<file path="config.mk">
export PLATFORM = asap7
export DESIGN_NAME = pipelined_add_sub_flat
export DESIGN_NICKNAME = d
export VERILOG_FILES = /design/src/rtl/pipelined_add_sub_if.sv /design/src/rtl/pipelined_add_sub.sv /design/src/flat_wrapper.sv
export SDC_FILE = /design/constraint.sdc
export NUM_CORES = 1
export LEC_CHECK = 0
export BUFFER_PORTS_ARGS = -buffer_cell BUFx2_ASAP7_75t_R
export CAP_MARGIN = 40
export CORE_MARGIN = 0.75
export CORE_UTILIZATION = 53
export CORNER = WC
export CTS_CLUSTER_SIZE = 8
export DETAILED_ROUTE_END_ITERATION = 10
export PLACE_DENSITY_LB_ADDON = 0.3
export SYNTH_ARGS = -nofsm -noshare
export SYNTH_HDL_FRONTEND = slang
export SYNTH_SLANG_ARGS = --single-unit
</file>
<file path="constraint.sdc">
# times in ps, capacitances in fF
create_clock -name clk -period 485 [get_ports clk]
set_input_delay 97 -clock clk [delete_from_list [all_inputs] [get_ports clk]]
set_output_delay 97 -clock clk [all_outputs]
set_load 5 [all_outputs]
</file>
<file path="src/rtl/pipelined_add_sub_if.sv">
// Operand/result handshake bundle for the pipelined add/subtract unit.
// The master drives operands and consumes results; the slave is the arithmetic unit.
interface pipelined_add_sub_if #(
  parameter int unsigned WIDTH = 16
) ();
  logic             in_valid;
  logic             in_ready;
  logic [WIDTH-1:0] in1;
  logic [WIDTH-1:0] in2;
  logic             cin;
  logic             sub;
  logic             out_valid;
  logic             out_ready;
  logic [WIDTH-1:0] sum;
  logic             cout;
  logic             ovf;

  modport master (
    output in_valid, in1, in2, cin, sub, out_ready,
    input  in_ready, out_valid, sum, cout, ovf
  );

  modport slave (
    input  in_valid, in1, in2, cin, sub, out_ready,
    output in_ready, out_valid, sum, cout, ovf
  );
endinterface

</file>
<file path="src/rtl/pipelined_add_sub.sv">
// Pipelined add/subtract: the carry chain is cut into CHUNK-bit slices, one register stage
// per slice, so a WIDTH-bit result emerges STAGES cycles after its operands are accepted.
module pipelined_add_sub #(
  parameter int unsigned WIDTH = 16,
  parameter int unsigned CHUNK = 4
) (
  input logic                clk,
  input logic                rst_n,
  pipelined_add_sub_if.slave bus
);
  localparam int unsigned STAGES = WIDTH / CHUNK;

  if ((WIDTH % CHUNK) != 0 || CHUNK == 0) begin : g_bad_params
    $error("pipelined_add_sub: WIDTH must be a non-zero multiple of CHUNK");
  end

  logic             stall;
  logic [WIDTH-1:0] b_eff;

  assign b_eff        = bus.sub ? ~bus.in2 : bus.in2;
  assign stall        = bus.out_valid && !bus.out_ready;
  assign bus.in_ready = !stall;

  for (genvar k = 0; k < STAGES; k++) begin : g_stage
    // Operand bits still to be added when a beat enters this stage.
    localparam int unsigned RemIn = WIDTH - k * CHUNK;
    localparam int unsigned ResW  = (k + 1) * CHUNK;

    logic              v_in;
    logic              c_in;
    logic [RemIn-1:0]  a_in;
    logic [RemIn-1:0]  b_in;
    logic [CHUNK:0]    slice;
    logic [ResW-1:0]   res_d;
    logic [ResW-1:0]   res_q;
    logic              valid_q;
    logic              carry_q;

    if (k == 0) begin : g_first
      assign v_in  = bus.in_valid;
      assign c_in  = bus.cin;
      assign a_in  = bus.in1;
      assign b_in  = b_eff;
      assign res_d = slice[CHUNK-1:0];
    end else begin : g_next
      assign v_in  = g_stage[k-1].valid_q;
      assign c_in  = g_stage[k-1].carry_q;
      assign a_in  = g_stage[k-1].g_fwd.a_q;
      assign b_in  = g_stage[k-1].g_fwd.b_q;
      assign res_d = {slice[CHUNK-1:0], g_stage[k-1].res_q};
    end

    assign slice = {1'b0, a_in[CHUNK-1:0]} + {1'b0, b_in[CHUNK-1:0]} + {{CHUNK{1'b0}}, c_in};

    always_ff @(posedge clk or negedge rst_n) begin
      if (!rst_n) begin
        valid_q <= 1'b0;
        carry_q <= 1'b0;
        res_q   <= '0;
      end else if (!stall) begin
        valid_q <= v_in;
        carry_q <= slice[CHUNK];
        res_q   <= res_d;
      end
    end

    if (k < STAGES - 1) begin : g_fwd
      logic [RemIn-CHUNK-1:0] a_q;
      logic [RemIn-CHUNK-1:0] b_q;

      always_ff @(posedge clk or negedge rst_n) begin
        if (!rst_n) begin
          a_q <= '0;
          b_q <= '0;
        end else if (!stall) begin
          a_q <= a_in[RemIn-1:CHUNK];
          b_q <= b_in[RemIn-1:CHUNK];
        end
      end
    end else begin : g_last
      logic ovf_q;

      // Carry into the MSB is a^b^sum at that bit; overflow is it XOR carry-out.
      always_ff @(posedge clk or negedge rst_n) begin
        if (!rst_n) begin
          ovf_q <= 1'b0;
        end else if (!stall) begin
          ovf_q <= a_in[RemIn-1] ^ b_in[RemIn-1] ^ slice[CHUNK-1] ^ slice[CHUNK];
        end
      end
    end
  end

  assign bus.out_valid = g_stage[STAGES-1].valid_q;
  assign bus.sum       = g_stage[STAGES-1].res_q;
  assign bus.cout      = g_stage[STAGES-1].carry_q;
  assign bus.ovf       = g_stage[STAGES-1].g_last.ovf_q;
endmodule

</file>
<file path="src/flat_wrapper.sv">
// flat-port wrapper written by rule: the top's interface ports become plain ports
module pipelined_add_sub_flat 
#(
  parameter int unsigned WIDTH = 16,
  parameter int unsigned CHUNK = 4
)
  (clk, rst_n, bus_in_valid, bus_in1, bus_in2, bus_cin, bus_sub, bus_out_ready, bus_in_ready, bus_out_valid, bus_sum, bus_cout, bus_ovf);
  pipelined_add_sub_if #(.WIDTH(WIDTH)) bus_i ();
  input logic clk;
  input logic rst_n;
  input wire logic [$bits(bus_i.in_valid)-1:0] bus_in_valid;
  input wire logic [$bits(bus_i.in1)-1:0] bus_in1;
  input wire logic [$bits(bus_i.in2)-1:0] bus_in2;
  input wire logic [$bits(bus_i.cin)-1:0] bus_cin;
  input wire logic [$bits(bus_i.sub)-1:0] bus_sub;
  input wire logic [$bits(bus_i.out_ready)-1:0] bus_out_ready;
  output wire logic [$bits(bus_i.in_ready)-1:0] bus_in_ready;
  output wire logic [$bits(bus_i.out_valid)-1:0] bus_out_valid;
  output wire logic [$bits(bus_i.sum)-1:0] bus_sum;
  output wire logic [$bits(bus_i.cout)-1:0] bus_cout;
  output wire logic [$bits(bus_i.ovf)-1:0] bus_ovf;
  assign bus_i.in_valid = bus_in_valid;
  assign bus_i.in1 = bus_in1;
  assign bus_i.in2 = bus_in2;
  assign bus_i.cin = bus_cin;
  assign bus_i.sub = bus_sub;
  assign bus_i.out_ready = bus_out_ready;
  assign bus_in_ready = bus_i.in_ready;
  assign bus_out_valid = bus_i.out_valid;
  assign bus_sum = bus_i.sum;
  assign bus_cout = bus_i.cout;
  assign bus_ovf = bus_i.ovf;
  pipelined_add_sub #(.WIDTH(WIDTH), .CHUNK(CHUNK)) u_core (.clk(clk), .rst_n(rst_n), .bus(bus_i));
endmodule
</file>
==> results.toml <==
[layout]
fin_nets = 613
area_growth_pct = 17.0
postLayoutCoreUtil_pct = 63.6
drive_gt1_share_pct = 33.1
diodes = 0

[worst_hold_path]
hold_class = "primary input to register"
min_path_cells = 2

[placed_design]
place_congestion = 0.531
place_ws_ps = 27.1
dpl.hpwl_um = 693
io_buffers = 57

[floorplanning]
boundaryPins = 58
start_util_pct = 54.3
die_area_sq_um = 164
dieWidth_um = 12.8
die_h_um = 12.8
coreArea_sq_um = 125
rows = 41

[critical_path]
cp.required_ps = 553
r2r_cells = 8
end_kind = "register"
arrival_ps = 530
path_class = "register to register"
cp-start-kind = "register"
critPathMaxFanout = 2

[global_route]
grt_pass1_wl_um = 1730
overflow = 0
grt_usage_pct = 8.09
grt_pass1_vias = 3847
grt_max_degree = 54

[sta]
setup_tns_ps = 0
skew_ps = 6.58
post-route-period-util_pct = 95.3
drv_slew = 0
worstMarginPinSlew_ps = 189
slew_headroom_pct = 40.9
setup_slack_ps = 22.9
hold_viol = 0
rsz0062_at_grt = "no"
max_freq_mhz = 2160
fin_crit_ps = 462
finalSetupViolCount = 0

[detailed_routing]
routed_wl_um = 994
ant_nets = 0
drc = 0
vias = 3964
avgRoutedWirePerCell_um = 1.53
drt-initial-drc-count = 111
vias_per_cell = 6.10
detail_route.first_pass.iterations = 3

[clock_tree]
cts-root-buf = "BUFx4"
cts_tree = "done"
cts_max_level = 3
holdBufCountCts = 0
path_clk_slew_ps = 42
clk_latency_ps = 96
cts_buffers = 9
cts-resized-gates = 0
cts_max_path_buffers = 2
tritoncts_num_sinks = 97
cts_setup_buffers = 0

[synth]
yosysSeqAreaShare_pct = 54.2
yosys_warnings = 1
syn_area_per_cell_sq_um = 0.165
syn_inst = 412
mappedNetlistArea_sq_um = 67.9
ys_ff_latch = 97
synthDistinctLibCells = 25

[power]
ir_drop_v = 0.00599
powerDensity_mw_per_mm2 = 10400
leakage_nw = 658

[outcome]
outcome = "finished, final reports clean"

[run]
maxCapViolCount = 0
layer usage:
layer / wire [um] / global-route usage, % / share of wire (%) / vias up
M7: 0 / 0 / 0 / -
M6: 0 / 0 / 0 / 0
M5: 34 / 3.04 / 3.4 / 0
M4: 81 / 2.52 / 8.1 / 41
M3: 492 / 15.6 / 49 / 203
M2: 385 / 19.0 / 39 / 2246
M1: - / - / - / 1474
area by class of cell:
type	instances	area, sq um
Timing Repair Buffer	66	5.38
Inverter	43	1.98
Tie cell	97	4.24
Sequential cell	97	36.8
Clock inverter	4	0.292
Multi-Input combinational cell	249	26.9
Clock buffer	12	1.47
Tap cell	82	2.39
Fill cell	640	45.5
kinds of logic (layout without fill, tap and decap cells):
kind of cell,Yosys count,after routing,synth area share (%)
adders and majority gates,18,18,4.77
and+or+nand+nor,105,105,13.7
AOI/OAI and AO/OA,101,101,15.3
xor gates and xnor gates,25,25,5.91
DFF,97,97,54.2
buffers and inverters,65,125,6.14
other,1,97,0.0644
report_power, final:
group	internal (mW)	leakage [nW]	switching (mW)
registers	0.305	246	0.0516
logic	0.180	383	0.183
clock network	0.0465	29.9	0.0599
total	0.531	658	0.295
path summary, 6_finish.rpt:
| check | start | endpoint | slack, ps |
|---|---|---|---|
| worst max-delay path | u_core.g_stage[2].g_fwd.a_q[0]$_DFFE_PN0N_ | u_core.bus.sum[15]$_DFFE_PN0N_ | 23 |
| worst min-delay path | bus_in_valid | u_core.g_stage[0].valid_q$_DFFE_PN0N_ | 26 |
| worst max register to register | u_core.g_stage[2].g_fwd.a_q[0]$_DFFE_PN0N_ | u_core.bus.sum[15]$_DFFE_PN0N_ | 23 |
| worst min register to register | u_core.g_stage[2].valid_q$_DFFE_PN0N_ | u_core.bus.out_valid$_DFFE_PN0N_ | 72 |
| max in group asynchronous | rst_n | u_core.g_stage[0].g_fwd.b_q[3]$_DFFE_PN0N_ | 300 |
| min in group asynchronous | rst_n | u_core.g_stage[0].g_fwd.a_q[5]$_DFFE_PN0N_ | 34 |
cells in the final DEF (no fill, tap or decap), types with 6 or more instances in the layout:
cell	count
NAND2x1	26
INVx1	42
NOR2x1	27
XOR2x2	15
AOI21x1	36
TIEHIx1	97
BUFx6f	6
BUFx4	10
FAx1	12
AO21x1	35
MAJx2	6
AND2x2	44
BUFx2	56
OA21x2	27
DFFASRHQNx1	97
XNOR2x2	10
synthesized netlist by cell type:
master / instances / area share [%]
OR3x1: 2 / 0.26
OAI21x1: 1 / 0.17
BUFx4f: 2 / 0.34
BUFx3: 11 / 1.4
NOR2x1: 27 / 3.5
AO21x1: 35 / 4.5
FAx1: 12 / 3.6
OA211x2: 2 / 0.34
XOR2x2: 15 / 3.5
AND2x2: 44 / 5.7
OR5x1: 1 / 0.17
AOI21x1: 36 / 6.2
BUFx12f: 1 / 0.39
XNOR2x2: 10 / 2.4
INVx3: 1 / 0.11
NOR2x2: 1 / 0.21
TIEHIx1: 1 / 0.064
NAND2x1: 26 / 3.4
AND3x1: 4 / 0.52
DFFASRHQNx1: 97 / 54
BUFx2: 5 / 0.54
MAJx2: 6 / 1.2
BUFx6f: 3 / 0.64
INVx1: 42 / 2.7
OA21x2: 27 / 4.1
sequential cells by signal, indices dropped and copies added, names as in the netlist, 3 cells and up:
register and count:
u_core.bus.sum 16, u_core.g_stage.carry_q 3, u_core.g_stage.g_fwd.a_q 24, u_core.g_stage.g_fwd.b_q 24
u_core.g_stage.res_q 24, u_core.g_stage.valid_q 3
worst max-delay path, stage by stage, from the launching register on:
cell and delay [ps]:
DFFASRHQNx1 92, INVx1 33, FAx1 52, MAJx2 55, MAJx2 45, INVx1 20
FAx1 71, NAND2x1 30, OA21x2 35
per-stage QoR:
step / instance area [sq um] / hold WS (ps) / cells / total power, mW
final: 79.4 / 25.6 / 650 / 0.826
after global placement: 77.7 / 79.0 / 634 / 0.721
after CTS: 79.4 / 21.7 / 650 / 0.830
after detailed placement: 77.7 / 79.1 / 634 / 0.727
after global routing: 79.4 / 15.9 / 650 / 0.859
after floorplan: 72.1 / 68.8 / 508 / 0.677
Power figures use the tool's default switching activity.
